===== src/rtl/clk_count_mc.sv =====
// Multi-channel modulo-M counter: counts 1..M per channel with a shadow modulus that takes effect on wrap.
// Optional per-channel wrap statistics are built when CLK_COUNT_WRAP_STAT_EN is defined.
module clk_count_mc #(
  parameter int NCH     = 2,
  parameter int W       = 3,
  parameter int RST_MOD = 7,
  parameter int WRAP_CW = 8,
  localparam int SW     = (NCH > 1) ? $clog2(NCH) : 1
) (
  input  logic               CLK_out,
  input  logic               rst_n,
  input  logic [NCH-1:0]     en,
  input  logic               sync_start,
  input  logic               mod_wr,
  input  logic [SW-1:0]      mod_sel,
  input  logic [W-1:0]       mod_data,
  output logic [NCH*W-1:0]   counter,
  output logic [NCH-1:0]     tc,
  output logic [NCH*W-1:0]   mod_cur
`ifdef CLK_COUNT_WRAP_STAT_EN
  ,
  output logic [NCH*WRAP_CW-1:0] wrap_cnt
`endif
);

  localparam logic [W-1:0] RST_M = W'(RST_MOD);
  localparam logic [W-1:0] ONE   = W'(1);

  if (NCH < 1 || NCH > 8 || W < 2 || W > 16 || WRAP_CW < 1) begin : g_bad_params
    $error("clk_count_mc: parameter out of range");
  end

  logic [W-1:0]   cnt_q [NCH];
  logic [W-1:0]   cnt_d [NCH];
  logic [W-1:0]   act_q [NCH];
  logic [W-1:0]   act_d [NCH];
  logic [W-1:0]   shd_q [NCH];
  logic [W-1:0]   shd_d [NCH];
  logic [NCH-1:0] tc_q;
  logic [NCH-1:0] tc_d;
  logic [NCH-1:0] wr_hit;
  logic [NCH-1:0] wrap_ev;

  // shd_d already folds in a same-edge write, so loading from it gives the shadow bypass for free.
  always_comb begin
    for (int k = 0; k < NCH; k++) begin
      wr_hit[k]  = mod_wr && (mod_sel == SW'(k));
      wrap_ev[k] = !sync_start && en[k] && (act_q[k] != '0) && (cnt_q[k] >= act_q[k]);
      shd_d[k]   = wr_hit[k] ? mod_data : shd_q[k];
      cnt_d[k]   = cnt_q[k];
      act_d[k]   = act_q[k];
      if (sync_start) begin
        act_d[k] = shd_d[k];
        cnt_d[k] = (shd_d[k] != '0) ? ONE : '0;
      end else if (act_q[k] == '0) begin
        cnt_d[k] = '0;
        if (wr_hit[k]) act_d[k] = mod_data;
      end else if (wrap_ev[k]) begin
        cnt_d[k] = ONE;
        act_d[k] = shd_d[k];
      end else if (en[k]) begin
        cnt_d[k] = cnt_q[k] + ONE;
      end
      tc_d[k] = (act_d[k] != '0) && (cnt_d[k] == act_d[k]);
    end
  end

  always_ff @(posedge CLK_out or negedge rst_n) begin
    if (!rst_n) begin
      for (int k = 0; k < NCH; k++) begin
        cnt_q[k] <= '0;
        act_q[k] <= RST_M;
        shd_q[k] <= RST_M;
      end
      tc_q <= '0;
    end else begin
      for (int k = 0; k < NCH; k++) begin
        cnt_q[k] <= cnt_d[k];
        act_q[k] <= act_d[k];
        shd_q[k] <= shd_d[k];
      end
      tc_q <= tc_d;
    end
  end

  always_comb begin
    counter = '0;
    mod_cur = '0;
    for (int k = 0; k < NCH; k++) begin
      counter[k*W +: W] = cnt_q[k];
      mod_cur[k*W +: W] = act_q[k];
    end
  end

  assign tc = tc_q;

`ifdef CLK_COUNT_WRAP_STAT_EN
  logic [WRAP_CW-1:0] wrap_q [NCH];
  logic [WRAP_CW-1:0] wrap_d [NCH];

  always_comb begin
    for (int k = 0; k < NCH; k++) begin
      wrap_d[k] = wrap_q[k];
      if (sync_start) wrap_d[k] = '0;
      else if (wrap_ev[k] && !(&wrap_q[k])) wrap_d[k] = wrap_q[k] + WRAP_CW'(1);
    end
  end

  always_ff @(posedge CLK_out or negedge rst_n) begin
    if (!rst_n) begin
      for (int k = 0; k < NCH; k++) wrap_q[k] <= '0;
    end else begin
      for (int k = 0; k < NCH; k++) wrap_q[k] <= wrap_d[k];
    end
  end

  always_comb begin
    wrap_cnt = '0;
    for (int k = 0; k < NCH; k++) wrap_cnt[k*WRAP_CW +: WRAP_CW] = wrap_q[k];
  end
`else
  // Wrap statistics not built: no wrap_cnt port or state.
`endif

endmodule


===== config.mk =====
export PLATFORM = ihp-sg13g2
export DESIGN_NAME = clk_count_mc
export DESIGN_NICKNAME = d
export VERILOG_FILES = /design/src/rtl/clk_count_mc.sv
export SDC_FILE = /design/constraint.sdc
export NUM_CORES = 1
export LEC_CHECK = 0
export BUFFER_PORTS_ARGS = -buffer_cell sg13g2_buf_2
export CAP_MARGIN = 20
export CORE_MARGIN = 24
export CORE_UTILIZATION = 29
export DETAILED_ROUTE_END_ITERATION = 7
export GPL_TIMING_DRIVEN = 0
export PLACE_DENSITY = 0.55
export SYNTH_ARGS = -nofsm -noshare
export SYNTH_HDL_FRONTEND = slang
export SYNTH_SLANG_ARGS = --single-unit

===== constraint.sdc =====
create_clock -name CLK_out -period 2.5 [get_ports CLK_out]
set_clock_uncertainty 0.15 [all_clocks]
set_input_delay 0 -clock CLK_out [delete_from_list [all_inputs] [get_ports CLK_out]]
set_output_delay 0 -clock CLK_out [all_outputs]
set_load 0.005 [all_outputs]

==> flow_summary.toml, run 1 <==
[status]
outcome = "finished, final reports clean"

[finish]
stdcell_count = 187
drive_gt1_share_pct = 17.6
fin_area_um2 = 2580
layout_common_cells = "buf_2, dfrbpq_1, inv_1"
syn_to_final_growth_pct = 20.1
layout.nets = 199
finalCoreUtilization_pct = 36.1
antenna_cells = 0
final_common_cell = "buf_2"

[synth]
yosysSeqAreaShare_pct = 45.7
synth_top_area_share_pct = 45.7
synth.distinct_cells = 29
synthCells = 147
synth_area_leaders = "dfrbpq_1, a21oi_1, o21ai_1"
syn_area_per_cell_um2 = 14.6
syn-cell-area_um2 = 2140
syn-num-nets = 157
yosys_register_bits = 20
yosysWarnings = 1
synth_largest_area_cell = "dfrbpq_1"

[floorplanning]
dieHeight_um = 134
rows = 22
io_pins = 24
start_util_pct = 30.0
fp.dieW_um = 134
taps = 0
core_region_area_um2 = 7150
die_area_um2 = 18000

[placement]
place_congestion = 0.495
dp_cells = 175
dpl-instance-area_um2 = 2390
port_buffers = 23
dp_hpwl_mm = 3.66
dp_slack_ns = 0.868

[power_and_ir_drop]
ir_drop_mv = 2.23
p_per_area_nw_per_um2 = 348
finalPower_mw = 0.897
p_leak_nw = 291

[global_routing]
grt_pass1_wl_mm = 7.56
grt_max_degree = 9
antenna_found_initial = 0
grt_pass1_vias = 1195
overflow = 0
grt_use_total_pct = 3.78

[routing]
drt_iter0_drc = 111
ant_nets = 0
vias_per_cell = 6.19
dr.max_layer_used = "Metal4"
wl_metal3_mm = 1.93
wl_metal2_mm = 2.49
routed_wl_mm = 4.59
wl_metal4_um = 180
num_vias = 1158
dr.pass1.iters = 4
wire_per_inst_um = 24.6
drc = 0

[worst_setup_path]
critical_path_class = "input pin to flop"
critical_path_arrival_ns = 1.67
worst_setup_path_end_kind = "flop"
cp_max_fo = 5
critPathLaunchType = "input pin"
r2r_cells = 7
cp.required_ns = 2.42

[clocking]
cts_tree = "done"
cts_root_buffer = "buf_4"
path_clk_slew_ns = 0.04
cts_buffers = 5
clock_path_buffers = 2
cts_setup_buffers = 0
clk_latency_ns = 0.19
clock_sinks = 20
ctsHoldBuffers = 7
post_cts_resized = 0
h-tree-depth = 2

[sta]
fin_setup_tns_ns = 0
rsz0062_at_grt = "no"
slew_violations = 0
drv_fanout = 0
finalCritPeriodShare_pct = 70.3
fin_ws_ns = 0.743
setup_violations = 0
worst_hold_slack_ns = 0.0102
relSlewSlack_pct = 88.7
fmax_ghz = 0.569
final-hold-violation-count = 0
fin_crit_ns = 1.76
worst_slew_pin_slew_ns = 0.284

[worst_hold_path]
min_path_cells = 3
holdCritPathClass = "input pin to flop"

[job]
cap_violations = 0
## path summary, 6_finish.rpt
| kind | start | endpoint | slack (ns) |
|---|---|---|---|
| worst max-delay path | mod_sel | tc[1]$_DFF_PN0_ | 0.74 |
| worst min-delay path | sync_start | counter[3]$_DFF_PN0_ | 0.01 |
| worst max register to register | counter[3]$_DFF_PN0_ | tc[1]$_DFF_PN0_ | 0.81 |
| worst min register to register | shd_q[0]$_DFF_PN1_ | shd_q[0]$_DFF_PN1_ | 0.18 |
| max in group asynchronous | rst_n | shd_q[3]$_DFF_PN1_ | 1.87 |
| min in group asynchronous | rst_n | shd_q[2]$_DFF_PN1_ | 0.03 |
## cell families (layout without fill, tap and decap cells)
family,count (synthesis),after routing,share of synthesized area [%]
compound gates,40,40,19.0
xor+xnor,5,5,3.38
mux,2,2,1.69
buf+inv,21,61,5.75
flops,20,20,45.7
simple gates,59,59,24.5
## registers in the layout, summed over array words and instances (netlist names)
name	cells
shd_q	6
mod_cur	6
tc	2
counter	6
## final cells by class
class,count,area [µm²]
Buffer,1,7.26
Inverter,20,116
Timing Repair Buffer,35,359
Sequential cell,20,980
Multi-Input combinational cell,106,1040
Fill cell,489,4570
Clock buffer,5,72.6
## where the power goes
part           total (mW)  internal, mW  switching, mW
clock               0.140        0.0734         0.0667
combinational       0.217         0.101          0.116
sequential          0.540         0.502         0.0379
## worst max-delay path, stage by stage
cell and delay [ns]:
dlygate4sd3_1 0.35, buf_2 0.09, nand2_1 0.13, dlygate4sd3_1 0.44, o21ai_1 0.15, nand3_1 0.11
mux2_1 0.16, o21ai_1 0.10, and4_1 0.16
## Yosys cell counts, drive strengths merged
cell type	n
nor4	3
buf	1
nand3b	1
and3	1
a22oi	2
dfrbpq	20
or2	2
a221oi	5
and4	2
nand3	5
o21ai	14
xnor2	2
nand4	1
nor3	5
a21oi	15
nor2	13
mux2	2
nand2b	3
xor2	3
or3	1
a21o	4
nand2	14
and2	8
inv	20
## layer usage
layer,global-route usage (%),up-vias
Metal1,-,606
Metal2,10.0,511
Metal3,5.56,41
Metal4,0.0521,0
Metal5,0,-
No activity file was read; power rests on OpenSTA's default activity.
==> inputs of run 2 (changes only) <==
--- a/config.mk
+++ b/config.mk
@@ -5,6 +5,7 @@
 export SDC_FILE = /design/constraint.sdc
 export NUM_CORES = 1
 export LEC_CHECK = 0
+export ABC_AREA = 1
 export BUFFER_PORTS_ARGS = -buffer_cell sg13g2_buf_2
 export CAP_MARGIN = 20
 export CORE_MARGIN = 24
==> constraint.sdc (replaced) <==
create_clock -name CLK_out -period 1.8 [get_ports CLK_out]
set_clock_uncertainty 0.15 [all_clocks]
set_input_delay 0 -clock CLK_out [delete_from_list [all_inputs] [get_ports CLK_out]]
set_output_delay 0 -clock CLK_out [all_outputs]
set_load 0.005 [all_outputs]
==> flow_summary.toml, run 2 <==
[clocking]
cts_setup_buffers = 0
clock_path_buffers = 2
h-tree-depth = 2
clock_sinks = 20
cts_root_buffer = "buf_4"
cts_tree = "done"
post_cts_resized = 0
path_clk_slew_ns = 0.04
cts_buffers = 5
clk_latency_ns = 0.19

[job]
cap_violations = 0

[power_and_ir_drop]
comb_power_share_pct = 24.6
power_switching_mw = 0.293
finalPower_mw = 1.21
intPower_mw = 0.914
sw_frac_of_total_pct = 24.2
seq_power_share_pct = 58.7
p_per_area_nw_per_um2 = 439
ir_drop_mv = 3.35
power_frac_clock_pct = 16.7
p_leak_nw = 293

[sta]
finalCritPeriodShare_pct = 87.6
rsz0062_at_grt = "no"
fmax_ghz = 0.634
final-hold-violation-count = 0
relSlewSlack_pct = 90.5
fin_setup_tns_ns = 0
fin_crit_ns = 1.58
worst_slew_pin_slew_ns = 0.238
slew_violations = 0
drv_fanout = 0
setup_violations = 0

[synth]
syn-num-nets = 180
synth_area_leaders = "dfrbpq_1, nand2_1, nand3_1"
synth.distinct_cells = 22
yosysWarnings = 1
yosysSeqAreaShare_pct = 43.6
syn-cell-area_um2 = 2250
synth_top_area_share_pct = 43.6
yosys-top-cells-count = "nand2_1, inv_1, dfrbpq_1, nand3_1, nor2_1"
yosysMostFrequentCell = "nand2_1"
syn_area_per_cell_um2 = 13.2
synthCells = 170
synth_largest_area_cell = "dfrbpq_1"
yosys_register_bits = 20
yosys_most_used_dff = "dfrbpq_1"

[finish]
drive_gt1_share_pct = 25.7
syn_to_final_growth_pct = 22.5
antenna_cells = 0
fill_cells = 503
layout_common_cells = "nand2_1, inv_1, buf_2"
multiInputGateArea_um2 = 1070
layout.nets = 226
final_common_cell = "nand2_1"
finalCoreUtilization_pct = 37.7
ff_latch_area_um2 = 980

[floorplanning]
core_region_area_um2 = 7300
die_area_um2 = 18500
dieHeight_um = 136
io_pins = 24
fp.dieW_um = 136
rows = 22
start_util_pct = 30.8
taps = 0

[worst_setup_path]
crit_slowest_cell = "dlygate4sd3_1"
r2r_cells = 10
cp_max_fo = 3
slowest_delay_ns = 0.39
crit_end = "tc[1]$_DFF_PN0_"
r2r_end = "tc[0]$_DFF_PN0_"
critPathLaunchType = "input pin"
critical_path_class = "input pin to flop"
cp.required_ns = 1.72
cp_cell_sequence = "dlygate4sd3_1, buf_2, nand2_2, dlygate4sd3_1, nor2_1, inv_1, o21ai_1, nand3_1, nand2_1, xnor2_1, nand2_1, nor3_2"
startpoint = "mod_wr"
critical_path_arrival_ns = 1.49
reg2reg_slack_ns = 0.47
worst_setup_path_end_kind = "flop"
reg2reg_from = "mod_cur[1]$_DFF_PN1_"

[routing]
drt_iter0_drc = 44
dr.pass1.iters = 3
vias_per_cell = 5.14
drc = 0
wire_per_inst_um = 20.5
ant_nets = 0
routed_wl_mm = 4.39
num_vias = 1100

[global_routing]
grt_pass1_wl_mm = 6.81
overflow = 0
grt_use_total_pct = 3.40
antenna_found_initial = 0
grt_max_degree = 9
grt_pass1_vias = 1181

[status]
outcome = "finished, final reports clean"

[worst_hold_path]
min-delay-start = "shd_q[2]$_DFF_PN1_"
holdCritPathClass = "flop to flop"

[placement]
dp_hpwl_mm = 3.46
port_buffers = 23
place_congestion = 0.459
-- run 2: changes by cell type after synthesis, moves of 8 or more --
cell / change
nand3_1: +15
nand2_2: +8
o21ai_1: -9
and2_1: -8
a21oi_1: -10
nand2_1: +18
-- run 2: layout make-up --
class / instances / share of cell area, %
Buffer: 1 / 0.527
Sequential cell: 20 / 35.6
Timing Repair Buffer: 39 / 15.8
Multi-Input combinational cell: 118 / 38.9
Inverter: 31 / 6.59
Clock buffer: 5 / 2.64
-- run 2: per-layer routing --
metal   up-vias  wire (µm)  track usage, %
Metal1      632          -               -
Metal2      464       2520            8.66
Metal3        4       1860            5.30
Metal4        0         13               0
Metal5        -          0               0
-- run 2: cell families after synthesis --
logic type / share of synthesized area (%)
flops: 43.6
buf+inv: 8.72
xor+xnor: 3.23
compound gates: 4.68
simple gates: 39.7
-- run 2: power by group through the flow --
stage               sequential (mW)  clock, mW  combinational (mW)
finish                        0.708      0.202               0.297
global route                  0.714      0.225               0.338
CTS                           0.708      0.208               0.302
detailed placement            0.714          0               0.280
global placement              0.714          0               0.280
floorplan                     0.708          0               0.184
-- run 2: timing repair --
action                                 4_1_cts  5_1_grt
setup endpoints to repair                    0        0
hold buffers                                12        0
endpoints found under the hold margin       13        0
-- run 2: through the flow --
step                hold WS (ns)  setup slack [ns]  area, µm²  cells
floorplan                -0.0684             0.662       2250    170
global placement          0.0316             0.472       2450    193
detailed placement        0.0327             0.474       2480    197
CTS                        0.181             0.208       2750    214
global route               0.205             0.127       2750    214
finish                     0.173             0.223       2750    214
-- run 2: worst min-delay path by stage --
stage | endpoint | slack (ns) | cells after the start
4_1_cts | shd_q[2]$_DFF_PN1_ | 0.18 | 2
5_1_grt | shd_q[2]$_DFF_PN1_ | 0.21 | 2
6_report | shd_q[2]$_DFF_PN1_ | 0.17 | 2
3_3_place_gp | shd_q[5]$_DFF_PN1_ | 0.03 | 2
3_5_place_dp | shd_q[5]$_DFF_PN1_ | 0.03 | 2
2_1_floorplan | shd_q[5]$_DFF_PN1_ | -0.07 | 1
-- run 2: critical path, delay by kind of cell --
family / cells / cell delay, ns
compound gates: 1 / 0.09
xor+xnor: 1 / 0.09
simple gates: 6 / 0.43
buf+inv: 4 / 0.87
==> inputs of run 3 (changes only) <==
--- a/config.mk
+++ b/config.mk
@@ -9,10 +9,10 @@
 export BUFFER_PORTS_ARGS = -buffer_cell sg13g2_buf_2
 export CAP_MARGIN = 20
 export CORE_MARGIN = 24
-export CORE_UTILIZATION = 29
+export CORE_UTILIZATION = 54
 export DETAILED_ROUTE_END_ITERATION = 7
 export GPL_TIMING_DRIVEN = 0
-export PLACE_DENSITY = 0.55
+export PLACE_DENSITY = 0.77
 export SYNTH_ARGS = -nofsm -noshare
 export SYNTH_HDL_FRONTEND = slang
 export SYNTH_SLANG_ARGS = --single-unit
==> flow_summary.toml, run 3 (same netlist as run 2, synthesis figures left out) <==
[placement]
place_congestion = 0.497
dp_hpwl_mm = 3.52
port_buffers = 23
dp_slack_ns = 0.459

[finish]
syn_to_final_growth_pct = 22.3
fill_cells = 199
final_common_cell = "nand2_1"
layout_common_cells = "nand2_1, buf_2, inv_1"
drive_gt1_share_pct = 26.0
finalCoreUtilization_pct = 70.6
layout.nets = 227
antenna_cells = 0

[floorplanning]
fp.dieW_um = 112
taps = 0
core_region_area_um2 = 3890
start_util_pct = 57.7
rows = 16
dieHeight_um = 112
die_area_um2 = 12700
io_pins = 24

[sta]
final-hold-violation-count = 0
fin_setup_tns_ns = 0
rsz0062_at_grt = "no"
fmax_ghz = 0.579
fin_ws_ns = 0.0727
slew_violations = 0
finalCritPeriodShare_pct = 96.0
relSlewSlack_pct = 89.9
drv_fanout = 0
fin_crit_ns = 1.73
worst_hold_slack_ns = 0.161
setup_violations = 0
worst_slew_pin_slew_ns = 0.252

[global_routing]
overflow = 0
grt_use_total_pct = 5.26
grt_pass1_wl_mm = 7.30
antenna_found_initial = 0
grt_max_degree = 9
grt_pass1_vias = 1199

[worst_setup_path]
slowest_delay_ns = 0.39
startpoint = "mod_sel"
r2r_cells = 10
cp_cell_sequence = "dlygate4sd3_1, buf_2, nand2_2, dlygate4sd3_1, nor2_1, a21oi_2, nand3_1, nand2_1, nand2_2, dlygate4sd3_1"
critPathLaunchType = "input pin"
crit_slowest_cell = "dlygate4sd3_1"
critical_path_arrival_ns = 1.66
reg2reg_slack_ns = 0.37
critical_path_class = "input pin to flop"
reg2reg_from = "mod_cur[2]$_DFF_PN1_"
crit_top_cell = "dlygate4sd3_1"
cp_max_fo = 3
r2r_end = "tc[0]$_DFF_PN0_"
worst_setup_path_end_kind = "flop"
cp.required_ns = 1.73

[worst_hold_path]
min_path_cells = 2
min_to = "shd_q[2]$_DFF_PN1_"
min-delay-start = "shd_q[2]$_DFF_PN1_"
holdCritPathClass = "flop to flop"

[clocking]
clock_path_buffers = 2
cts_buffers = 5
clock_sinks = 20
cts_setup_buffers = 0
h-tree-depth = 2
cts_root_buffer = "buf_2"
cts_tree = "done"
path_clk_slew_ns = 0.06
clk_latency_ns = 0.19

[power_and_ir_drop]
p_leak_nw = 89.2
ir_drop_mv = 4.45
p_per_area_nw_per_um2 = 424

[routing]
dr.pass1.iters = 4
drt_iter0_drc = 88
ant_nets = 0
drc = 0
wire_per_inst_um = 21.3
routed_wl_mm = 4.59
num_vias = 1223
vias_per_cell = 5.69

[status]
outcome = "finished, final reports clean"

[job]
cap_violations = 0
-- run 3: power breakdown --
part	total, mW	switching, mW	internal (mW)
clock network	0.147	0.0914	0.0553
registers	0.708	0.0343	0.674
logic	0.309	0.169	0.141
-- run 3: layout make-up --
class | count | area (µm²) | share of cell area, %
multi-input combinational | 118 | 1080 | 39.2
sequential | 20 | 980 | 35.7
timing repair buffer | 40 | 450 | 16.4
inverter | 31 | 181 | 6.61
clock buffer | 5 | 45.4 | 1.65
buffer | 1 | 14.5 | 0.528
-- run 3: worst max-delay path, delay by kind of cell --
kind	cells	cell delay, ns
buffers and inverters	4	1.25
AND/OR/NAND/NOR	5	0.34
AO/OA/AOI/OAI	1	0.08
-- run 3: timing repair --
action / in CTS / in global routing
hold buffers: 14 / 0
setup endpoints to repair: 0 / 1
gates resized for setup: 0 / 1
endpoints found under the hold margin: 11 / 0
-- run 3: routing by layer --
metal | GRT usage, % | wire length (µm) | share of wire, % | vias to the layer above
Metal1 | - | - | - | 634
Metal2 | 14.3 | 2640 | 57 | 555
Metal3 | 7.59 | 1810 | 39 | 34
Metal4 | 0 | 148 | 3.2 | 0
Metal5 | 0 | 0 | 0 | -
-- run 3: worst max-delay path by stage --
stage | slack [ns] | end | cells past startpoint
4_1_cts | 0.08 | counter[3]$_DFF_PN0_ | 12
3_3_place_gp | 0.53 | tc[0]$_DFF_PN0_ | 10
5_1_grt | 0.007 | counter[3]$_DFF_PN0_ | 10
2_1_floorplan | 0.66 | tc[0]$_DFF_PN0_ | 12
6_report | 0.07 | counter[3]$_DFF_PN0_ | 10
3_5_place_dp | 0.46 | tc[1]$_DFF_PN0_ | 9
-- run 3: stage by stage --
stage	instances	power, mW	instance area [µm²]
after floorplan	170	0.892	2250
after global placement	193	0.983	2450
after detailed placement	197	0.999	2480
after CTS	216	1.17	2760
after global routing	215	1.23	2750
final	215	1.16	2750
